**src/rtl/tracker_sig_qualifier.sv**
```systemverilog
// Conditions the raw GPS-fix and beacon-force inputs and drives the 2-bit mode
// code (00 beacon, 01 toggle, 11 GPS held) into the downstream tracker FSM.
module tracker_sig_qualifier #(
    parameter int DEB_CYCLES  = 4,
    parameter int LOSS_CYCLES = 16,
    parameter int HOLDOFF     = 8
) (
    input  logic       clk,
    input  logic       rst,
    input  logic       gps_fix_raw,
    input  logic       beacon_raw,
    output logic [1:0] code,
    output logic       gps_locked,
    output logic       lost_pulse,
    output logic       fix_filt
);

    localparam int DW = $clog2(DEB_CYCLES + 1);
    localparam int LW = $clog2(LOSS_CYCLES + 1);
    localparam int HW = (HOLDOFF > 0) ? $clog2(HOLDOFF + 1) : 1;

    localparam logic [DW-1:0] DEB_LAST = DW'(DEB_CYCLES - 1);
    localparam logic [LW-1:0] LOSS_MAX = LW'(LOSS_CYCLES);
    localparam logic [HW-1:0] HOLD_LD  = HW'(HOLDOFF);

    typedef enum logic [1:0] {
        BEACON = 2'd0,
        SW_GPS = 2'd1,
        GPS    = 2'd2,
        SW_BCN = 2'd3
    } state_t;

    state_t          state;
    logic            fix_s1, fix_s2;
    logic            bcn_s1, bcn_s2;
    logic [DW-1:0]   fix_cnt, bcn_cnt;
    logic            bcn_filt, bcn_dly;
    logic            bcn_rise;
    logic [LW-1:0]   loss_cnt;
    logic [HW-1:0]   hold_cnt;

    always_ff @(posedge clk or negedge rst) begin
        if (!rst) begin
            fix_s1 <= 1'b0;
            fix_s2 <= 1'b0;
            bcn_s1 <= 1'b0;
            bcn_s2 <= 1'b0;
        end else begin
            fix_s1 <= gps_fix_raw;
            fix_s2 <= fix_s1;
            bcn_s1 <= beacon_raw;
            bcn_s2 <= bcn_s1;
        end
    end

    // The counter only runs while the synced level disagrees with the filtered one,
    // so it can never exceed DEB_CYCLES-1.
    always_ff @(posedge clk or negedge rst) begin
        if (!rst) begin
            fix_cnt  <= '0;
            fix_filt <= 1'b0;
        end else if (fix_s2 == fix_filt) begin
            fix_cnt <= '0;
        end else if (fix_cnt == DEB_LAST) begin
            fix_filt <= ~fix_filt;
            fix_cnt  <= '0;
        end else begin
            fix_cnt <= fix_cnt + 1'b1;
        end
    end

    always_ff @(posedge clk or negedge rst) begin
        if (!rst) begin
            bcn_cnt  <= '0;
            bcn_filt <= 1'b0;
            bcn_dly  <= 1'b0;
        end else begin
            bcn_dly <= bcn_filt;
            if (bcn_s2 == bcn_filt) begin
                bcn_cnt <= '0;
            end else if (bcn_cnt == DEB_LAST) begin
                bcn_filt <= ~bcn_filt;
                bcn_cnt  <= '0;
            end else begin
                bcn_cnt <= bcn_cnt + 1'b1;
            end
        end
    end

    assign bcn_rise = bcn_filt & ~bcn_dly;

    // Outputs are registered from the next state, so code always reflects the
    // state the FSM has just entered.
    always_ff @(posedge clk or negedge rst) begin
        if (!rst) begin
            state      <= BEACON;
            code       <= 2'b00;
            gps_locked <= 1'b0;
            lost_pulse <= 1'b0;
            loss_cnt   <= '0;
            hold_cnt   <= '0;
        end else begin
            lost_pulse <= 1'b0;
            case (state)
                BEACON: begin
                    if (hold_cnt != '0) begin
                        hold_cnt <= hold_cnt - 1'b1;
                    end
                    if (fix_filt && (hold_cnt == '0) && !bcn_rise) begin
                        state <= SW_GPS;
                        code  <= 2'b01;
                    end
                end
                SW_GPS: begin
                    state      <= GPS;
                    code       <= 2'b11;
                    gps_locked <= 1'b1;
                    loss_cnt   <= '0;
                end
                GPS: begin
                    // Beacon force takes priority; a loss already counted out is
                    // declared even if the fix has just come back.
                    if (bcn_rise) begin
                        state      <= SW_BCN;
                        code       <= 2'b01;
                        gps_locked <= 1'b0;
                    end else if (loss_cnt == LOSS_MAX) begin
                        state      <= SW_BCN;
                        code       <= 2'b01;
                        gps_locked <= 1'b0;
                        lost_pulse <= 1'b1;
                    end else if (fix_filt) begin
                        loss_cnt <= '0;
                    end else begin
                        loss_cnt <= loss_cnt + 1'b1;
                    end
                end
                SW_BCN: begin
                    state    <= BEACON;
                    code     <= 2'b00;
                    hold_cnt <= HOLD_LD;
                    loss_cnt <= '0;
                end
                default: begin
                    state      <= BEACON;
                    code       <= 2'b00;
                    gps_locked <= 1'b0;
                end
            endcase
        end
    end

endmodule

```
**config.mk**
```make
export PLATFORM = asap7
export DESIGN_NAME = tracker_sig_qualifier
export DESIGN_NICKNAME = d
export VERILOG_FILES = /design/src/rtl/tracker_sig_qualifier.sv
export SDC_FILE = /design/constraint.sdc
export NUM_CORES = 1
export LEC_CHECK = 0
export BUFFER_PORTS_ARGS = -buffer_cell BUFx2_ASAP7_75t_R
export CORE_ASPECT_RATIO = 1.5
export CORE_MARGIN = 2
export CORE_UTILIZATION = 52
export CORNER = TC
export DETAILED_ROUTE_END_ITERATION = 16
export PLACE_DENSITY_LB_ADDON = 0.25
export SETUP_SLACK_MARGIN = 50.0
export SKIP_LAST_GASP = 1
export SYNTH_ARGS = -nofsm -noshare
export SYNTH_HDL_FRONTEND = slang
export SYNTH_SLANG_ARGS = --single-unit
```
**constraint.sdc**
```tcl
# times in ps, capacitances in fF
create_clock -name clk -period 680 [get_ports clk]
set_input_delay 102 -clock clk [delete_from_list [all_inputs] [get_ports clk]]
set_output_delay 102 -clock clk [all_outputs]
set_load 10 [all_outputs]
```
==> results.py, run 1 <==
metrics = {
    "drt": {
        "wl_per_cell_um": 1.24,
        "vias": 1097,
        "firstDrtPassIters": 2,
        "wl_um": 257,
        "drc": 0,
        "ant_nets": 0,
        "drtIter0Drc": 20,
        "via_per_inst": 5.30,
    },
    "floorplan": {
        "die_height_um": 11.4,
        "die_w_um": 8.93,
        "boundaryPins": 9,
        "die_area_um2": 102,
        "rows": 26,
        "initial_core_util": 0.555,
        "coreArea_um2": 34.1,
    },
    "timing": {
        "finalCritPeriodShare": 0.438,
        "setup_viol": 0,
        "fin_crit_ps": 298,
        "drv_slew": 0,
        "fin_setup_tns_ps": 0,
        "rsz0062_at_grt": "no",
        "worst_pin_slew_ps": 116,
        "fmax_mhz": 3360,
        "clock_skew_ps": 6.19,
        "relSlewSlack": 0.639,
        "hold_violations": 0,
    },
    "setup_path": {
        "endpoint": "fix_filt",
        "start_kind": "flop",
        "cp-end-kind": "output port",
        "arrival_ps": 196,
        "cp.required_ps": 578,
        "reg2reg_to": "loss_cnt[3]",
        "cp_max_fo": 4,
        "crit_start": "fix_filt",
        "rrSetupSlack_ps": 414,
        "r2r-start": "state[0]",
        "crit_type": "flop to output port",
        "r2r.worst_path.cells": 5,
    },
    "cts": {
        "max-clock-path-buffers": 2,
        "root_buffer": "BUFx2",
        "path_clk_slew_ps": 46,
        "cts_hold_buf": 0,
        "cts_tree": "done",
        "numClockSinks": 28,
        "htreeDepth": 1,
        "cts_resized": 0,
        "postCtsSetupRepairBufs": 0,
        "clock_latency_ps": 52,
        "numCtsBuffers": 3,
    },
    "yosys": {
        "netlist_top_cells_area": "DFFASRHQNx1, AO21x1, INVx1, XOR2x2, NOR3x1",
        "syn_area_per_cell_um2": 0.161,
        "synth_top_cell_by_area": "DFFASRHQNx1",
        "ys_seq_area_frac": 0.560,
        "synth_flop_cell": "DFFASRHQNx1",
        "synth_cell_types": 29,
        "ys_ff_latch": 28,
        "ys_warn_count": 1,
        "async_flop_share": 1.00,
        "synth_top_area_frac": 0.560,
        "syn_inst": 118,
        "netlist_area_um2": 18.9,
    },
    "place": {
        "gp_congestion": 0.492,
        "dpl.cell_count": 203,
        "place_area_um2": 22.0,
        "io_buffers": 8,
        "hpwl_um": 202,
    },
    "hold_path": {
        "min_path_type": "input port to flop",
        "hold_depth": 1,
        "hold_path_startpoint": "beacon_raw",
    },
    "layout": {
        "drive_above_1_share": 0.252,
        "num-nets-final": 160,
        "stdcell_count": 207,
        "diodes": 0,
        "final_area_um2": 22.4,
        "areaGrowthSynthToFinish_pct": 18.0,
    },
    "job": {
        "drv_cap": 0,
    },
    "global_route": {
        "grt_max_degree": 29,
        "grt_remaining_overflow": 0,
        "gr-usage-all-layers": 0.0335,
        "grt_pass1_wl_um": 452,
        "grt_pass1_vias": 1045,
    },
    "power": {
        "p_leak_uw": 0.0129,
        "power_density_nw_per_um2": 8360,
        "ir_drop_v": 0.00328,
    },
    "outcome": {
        "outcome": "finished, final reports clean",
    },
}
power by group:
| group | total [uW] | switching, uW | internal [uW] |
|---|---|---|---|
| registers | 78.3 | 19.0 | 59.3 |
| logic | 85.2 | 45.2 | 40.0 |
| clock network | 23.3 | 13.8 | 9.52 |
| total | 187 | 77.9 | 109 |
per-stage QoR:
step                setup slack, ps  power, uW  utilization  hold slack (ps)
finish                          382        187        0.655             41.6
global route                    374        193        0.655             37.9
CTS                             381        187        0.655             41.0
detailed placement              419        165        0.644             47.4
global placement                423        164        0.644             47.2
floorplan                       435        156            -             46.6
synth_stat cells (all sizes together), types with 2 or more instances:
library cell  number
XOR2               5
NOR3               4
AND2               6
AO32               2
DFFASRHQN         28
OR3                4
AO22               2
BUF                2
OA211              4
AO21              12
AOI21              4
INV               24
AND4               3
AND5               2
AND3               4
OA21               3
NOR2               4
placed cells by master (no fill, tap or decap), drive strengths merged:
cell	Yosys	routed
DFFASRHQN	28	28
TIEHI	1	28
INV	24	24
AO21	12	12
BUF	2	12
AND2	6	6
XOR2	5	5
OA211	4	4
AND3	4	4
OR3	4	4
NOR3	4	4
NOR2	4	4
AOI21	4	4
AND4	3	3
OA21	3	3
AND5	2	2
AO32	2	2
AO22	2	2
OR2	1	1
NAND2	1	1
AO221	1	1
AOI22	1	1
layer usage:
layer / part of all wire / track usage / wire, um
M4: 0.082 / 0.0114 / 21
M2: 0.38 / 0.0679 / 97
M5: 0.019 / 0.0110 / 5
M6: 0 / 0 / 0
M7: 0 / 0 / 0
M3: 0.52 / 0.0714 / 133
flip-flops by register name, summed over array words and instances (netlist names):
name,cells
bcn_dly,1
fix_s2,1
bcn_cnt,3
loss_cnt,5
bcn_s2,1
lost_pulse,1
gps_locked,1
bcn_filt,1
fix_s1,1
fix_filt,1
fix_cnt,3
state,2
bcn_s1,1
code,2
hold_cnt,4
final cells by class:
| cell class | instances | area, um2 |
|---|---|---|
| Fill cell | 183 | 11.8 |
| Sequential cell | 28 | 10.6 |
| Multi-Input combinational cell | 63 | 6.87 |
| Tap cell | 52 | 1.52 |
| Tie cell | 28 | 1.22 |
| Inverter | 24 | 1.15 |
| Timing Repair Buffer | 8 | 0.583 |
| Clock buffer | 4 | 0.394 |
worst max-delay path, stage by stage, from the launching register on:
cell         delay (ps)
DFFASRHQNx1          86
INVx2                18
BUFx2                40
how the worst min path moves through the flow:
stage | end | slack, ps
3_3_place_gp | bcn_s2 | 47
4_1_cts | bcn_s1 | 41
6_report | bcn_s1 | 42
5_1_grt | bcn_s1 | 38
2_1_floorplan | bcn_s2 | 47
3_5_place_dp | fix_s2 | 47
kinds of logic (layout without fill, tap and decap cells):
kind of cell           Yosys count  after routing  share of synthesized area
other                            1             28                    0.00231
AO/OA/AOI/OAI                   29             29                      0.166
flip-flops                      28             28                      0.560
buffers and inverters           26             36                     0.0747
XOR/XNOR                         5              5                     0.0423
AND/OR/NAND/NOR                 29             29                      0.155
Note: power is estimated with default switching activity, not from simulation.
==> inputs of run 2 (changes only) <==
Clock period 680 ps to 280 ps, I/O delays scaled along.
==> run 2 against run 1 <==
Effect of this change:
- critical path depth grew 3
- combinational power grew to 2.9 times the previous value
- clock skew decreased by 1.5 ps
- first-iteration DRC count up 15%
- largest cell class unchanged
==> results.py, run 2 (synthesis results as in run 1) <==
metrics = {
    "outcome": {
        "outcome": "finished, final reports clean",
    },
    "job": {
        "drv_cap": 0,
    },
    "global_route": {
        "grt_pass1_vias": 1132,
        "grt_remaining_overflow": 0,
        "grt_max_degree": 29,
        "grt_pass1_wl_um": 469,
        "gr-usage-all-layers": 0.0348,
    },
    "layout": {
        "diodes": 0,
        "fill_cells": 170,
        "drive_above_1_share": 0.314,
        "reg_top3": "loss_cnt (5), hold_cnt (4)",
        "regMostFlops": "loss_cnt",
        "final_cell_mix": "DFFASRHQNx1, TIEHIx1, INVx1",
        "largest_reg_flops": 5,
        "num-nets-final": 174,
        "final_area_um2": 23.5,
        "areaGrowthSynthToFinish_pct": 24.3,
    },
    "power": {
        "ir_drop_v": 0.00725,
        "p_leak_uw": 0.0145,
        "power_frac_seq": 0.369,
        "switching_share": 0.405,
        "power_density_nw_per_um2": 20500,
        "combPwrFrac": 0.514,
        "p_sw_uw": 195,
        "p_int_uw": 287,
        "pwr-share-clk": 0.117,
    },
    "floorplan": {
        "initial_core_util": 0.555,
        "die_area_um2": 102,
        "rows": 26,
        "coreArea_um2": 34.1,
        "die_w_um": 8.93,
        "die_height_um": 11.4,
        "boundaryPins": 9,
    },
    "place": {
        "io_buffers": 8,
        "hpwl_um": 210,
        "gp_congestion": 0.516,
        "place_area_um2": 22.1,
        "place_ws_ps": 34.4,
    },
    "setup_path": {
        "cp_max_fo": 5,
        "cp-end-kind": "flop",
        "cp.required_ps": 321,
        "arrival_ps": 280,
        "start_kind": "flop",
        "crit_type": "flop to flop",
    },
    "cts": {
        "cts_tree": "done",
        "root_buffer": "BUFx2",
        "path_clk_slew_ps": 44,
        "htreeDepth": 1,
        "numCtsBuffers": 3,
        "numClockSinks": 28,
        "clock_latency_ps": 51,
        "max-clock-path-buffers": 2,
    },
    "timing": {
        "fin_crit_ps": 239,
        "finalCritPeriodShare": 0.854,
        "clock_skew_ps": 4.69,
        "fin_setup_tns_ps": 0,
        "relSlewSlack": 0.631,
        "hold_violations": 0,
        "setup_ws_ps": 40.8,
        "fmax_mhz": 4180,
        "worst_pin_slew_ps": 118,
        "rsz0062_at_grt": "yes",
        "drv_slew": 0,
        "setup_viol": 0,
    },
    "drt": {
        "wl_m4_um": 15,
        "via_per_inst": 5.33,
        "wl_per_cell_um": 1.24,
        "drc": 0,
        "wl_um": 274,
        "drt-m2-wl_um": 107,
        "drtIter0Drc": 23,
        "ant_nets": 0,
        "vias": 1177,
        "firstDrtPassIters": 2,
        "wl_m3_um": 147,
    },
    "hold_path": {
        "min_path_type": "input port to async pin",
    },
}
## run 2: cell types whose count changed in the layout (fill, tap and decap cells not counted)
cell   delta
BUFx2     +3
BUFx3    +11
INVx2     -1
INVx3     +1
## run 2: power by group through the flow
stage	sequential [uW]	clock [uW]	combinational, uW
after CTS	179	57.7	236
after floorplan	179	0	201
final	178	56.3	248
after detailed placement	188	0	219
after global placement	186	0	217
after global routing	181	60.9	259
## run 2: metal layers
| layer | vias up | part of all wire | track usage |
|---|---|---|---|
| M4 | 6 | 0.055 | 0.0102 |
| M6 | 0 | 0 | 0 |
| M3 | 36 | 0.54 | 0.0754 |
| M2 | 669 | 0.39 | 0.0724 |
| M7 | - | 0 | 0 |
| M1 | 466 | - | - |
| M5 | 0 | 0.015 | 0.00980 |
## run 2: metrics by stage
step	instances	utilization	total power, uW	hold WS [ps]
finish	221	0.690	482	0.562
global route	221	0.690	500	0.560
CTS	218	0.682	473	1.95
detailed placement	205	0.649	407	47.5
global placement	205	0.649	403	47.5
floorplan	145	-	380	20.8
## run 2: final timing paths
check,depth (start not counted),end,start,slack (ps)
worst max-delay path,5,loss_cnt[3],loss_cnt[3],41
worst min-delay path,1,code[1],rst,0.6
worst max register to register,5,loss_cnt[3],loss_cnt[3],41
worst min register to register,1,bcn_s2,bcn_s1,45
max in group asynchronous,1,loss_cnt[2],rst,249
min in group clk,3,fix_s1,gps_fix_raw,16
## run 2: what timing repair did
| item | CTS | global route |
|---|---|---|
| gates cloned | 0 | 0 |
| setup buffers | 5 | 3 |
| pin swaps | 3 | 0 |
| hold buffers | 4 | 0 |
| gates resized for setup | 0 | 1 |
| endpoints found under the setup margin | 7 | 9 |
| endpoints found under the hold margin | 2 | 0 |
## run 2: layout make-up
cell class                 count  area, um2  share of cell area
multi-input combinational     63       6.87               0.292
clock buffer                   4      0.394              0.0167
inverter                      24       1.17              0.0495
timing repair buffer          22       1.76              0.0749
tap                           52       1.52              0.0644
sequential                    28       10.6               0.451
tie                           28       1.22              0.0520
## run 2: worst max-delay path, stage by stage (launching register included)
cell and delay, ps:
DFFASRHQNx1 76, AND3x1 26, AO32x2 42, NOR3x1 24, AND5x1 42, AO21x2 18
==> inputs of run 3 (changes only) <==
Settings changed: SETUP_SLACK_MARGIN 50.0 to 30.0.
==> run 3 against run 2 <==
Effect of this change:
- non-clock buffer count down 5
- critical path depth unchanged
- sequential share of layout area is 0.85 points higher
- combinational power shrank 7%
- the run now ends with hold timing unresolved
- flip-flop and latch count unchanged
- first-iteration DRC count grew to 3.5 times the previous value
- final cell count shrank 2.3%
- largest power group unchanged
- final area is 1.9% lower
- setup slack got worse by 8.7 ps
- global-route usage up 0.16 points
==> results.py, run 3 (synthesis results as in run 1) <==
metrics = {
    "power": {
        "p_sw_uw": 196,
        "combPwrFrac": 0.500,
        "switching_share": 0.428,
        "power_frac_seq": 0.397,
        "power_density_nw_per_um2": 19900,
        "p_leak_uw": 0.0139,
        "p_int_uw": 263,
        "pwr-share-clk": 0.103,
        "ir_drop_v": 0.00863,
    },
    "layout": {
        "largest_reg_flops": 5,
        "regMostFlops": "loss_cnt",
        "drive_above_1_share": 0.299,
        "final_area_um2": 23.1,
        "reg_top3": "loss_cnt (5), hold_cnt (4)",
        "diodes": 0,
        "areaGrowthSynthToFinish_pct": 22.0,
        "final_cell_mix": "DFFASRHQNx1, TIEHIx1, INVx1",
        "num-nets-final": 169,
        "stdcell_count": 216,
        "fill_cells": 188,
    },
    "global_route": {
        "grt_pass1_vias": 1081,
        "gr-usage-all-layers": 0.0364,
        "grt_remaining_overflow": 0,
        "grt_pass1_wl_um": 480,
        "grt_max_degree": 29,
    },
    "setup_path": {
        "slowest_stage": "DFFASRHQNx1",
        "crit_buf_inv": 0,
        "crit_start": "loss_cnt[2]",
        "worstPathCellList": "AND3x1 -> AO32x2 -> NOR3x2 -> AND5x1 -> AO21x2",
        "crit_type": "flop to flop",
        "r2r-start": "loss_cnt[2]",
        "arrival_ps": 290,
        "cp_max_fo": 5,
        "slowest_delay_ps": 80,
        "crit_family": "simple AND/OR/NAND/NOR gates",
        "start_kind": "flop",
        "cp-end-kind": "flop",
        "cp.required_ps": 322,
    },
    "job": {
        "drv_cap": 0,
    },
    "timing": {
        "drv_slew": 0,
        "hold_violations": 5,
        "setup_viol": 0,
        "clock_skew_ps": 5.17,
        "fin_crit_ps": 248,
        "worst_pin_slew_ps": 122,
        "rsz0062_at_grt": "no",
        "fmax_mhz": 4030,
        "fin_setup_tns_ps": 0,
        "finalCritPeriodShare": 0.886,
        "timing.hold.ws_ps": -3.00,
        "relSlewSlack": 0.617,
    },
    "place": {
        "io_buffers": 8,
        "dpl.cell_count": 206,
        "hpwl_um": 220,
        "gp_congestion": 0.528,
        "place_area_um2": 22.2,
    },
    "drt": {
        "drtIter0Drc": 81,
        "wl_per_cell_um": 1.32,
        "drt-m2-wl_um": 98,
        "firstDrtPassIters": 2,
        "drc": 0,
        "wl_m4_um": 25,
        "wl_m3_um": 157,
        "wl_um": 286,
        "vias": 1175,
        "ant_nets": 0,
        "via_per_inst": 5.44,
    },
    "floorplan": {
        "die_height_um": 11.4,
        "rows": 26,
        "die_area_um2": 102,
        "coreArea_um2": 34.1,
        "initial_core_util": 0.555,
        "die_w_um": 8.93,
        "boundaryPins": 9,
    },
    "hold_path": {
        "min_path_type": "input port to async pin",
    },
    "outcome": {
        "outcome": "finished with violations",
        "violations": "hold timing",
    },
    "cts": {
        "clock_latency_ps": 52,
        "htreeDepth": 1,
        "max-clock-path-buffers": 2,
        "path_clk_slew_ps": 46,
        "numClockSinks": 28,
        "root_buffer": "BUFx2",
        "cts_tree": "done",
        "numCtsBuffers": 3,
    },
}
-- run 3: cell count changes in the layout (fill, tap and decap cells not counted), sizes merged --
| cell | change |
|---|---|
| INV | +1 |
| BUF | -6 |
-- run 3: layer usage --
| metal | global-route usage | share of wire |
|---|---|---|
| M2 | 0.0745 | 0.34 |
| M3 | 0.0754 | 0.55 |
| M4 | 0.0134 | 0.087 |
| M5 | 0.0135 | 0.017 |
| M6 | 0 | 0 |
| M7 | 0 | 0 |
-- run 3: timing repair --
item / in CTS / in global routing
setup buffers: 2 / 0
setup endpoints to repair: 1 / 2
pin swaps: 0 / 1
hold endpoints to repair: 2 / 0
hold buffers: 4 / 0
gates resized for setup: 0 / 1
-- run 3: final timing paths --
kind | cells after the start | to | slack (ps)
max | 5 | loss_cnt[3] | 32
min | 1 | code[1] | -3
max reg2reg | 5 | loss_cnt[3] | 32
min reg2reg | 1 | bcn_s2 | 45
max in group asynchronous | 1 | loss_cnt[2] | 248
min in group clk | 3 | fix_s1 | 16
-- run 3: final cells by class --
type                       count  area (um2)  area share
clock inverter                 1      0.0729     0.00315
sequential                    28        10.6       0.459
timing repair buffer          17        1.31      0.0568
clock buffer                   3       0.219     0.00946
tap                           52        1.52      0.0656
multi-input combinational     63        7.00       0.303
tie                           28        1.22      0.0530
inverter                      24        1.15      0.0498
-- run 3: power groups by stage --
| stage | Combinational (uW) | Sequential (uW) | Clock (uW) |
|---|---|---|---|
| after floorplan | 201 | 179 | 0 |
| after global placement | 222 | 184 | 0 |
| after detailed placement | 224 | 186 | 0 |
| after CTS | 227 | 181 | 48.6 |
| after global routing | 239 | 185 | 51.4 |
| final | 230 | 182 | 47.1 |
-- run 3: metrics by stage --
| step | setup slack, ps | util | total power [uW] |
|---|---|---|---|
| after CTS | 30.2 | 0.674 | 457 |
| after floorplan | 35.1 | - | 380 |
| after global routing | 30.0 | 0.677 | 475 |
| after global placement | 36.2 | 0.651 | 406 |
| after detailed placement | 31.2 | 0.651 | 410 |
| final | 32.1 | 0.677 | 459 |
-- run 3: worst reg2reg max path: cells and delay by family, from the launching register on --
family | cells | stage delay, ps
AO/OA/AOI/OAI | 2 | 66
flip-flops | 1 | 80
AND/OR/NAND/NOR | 3 | 93
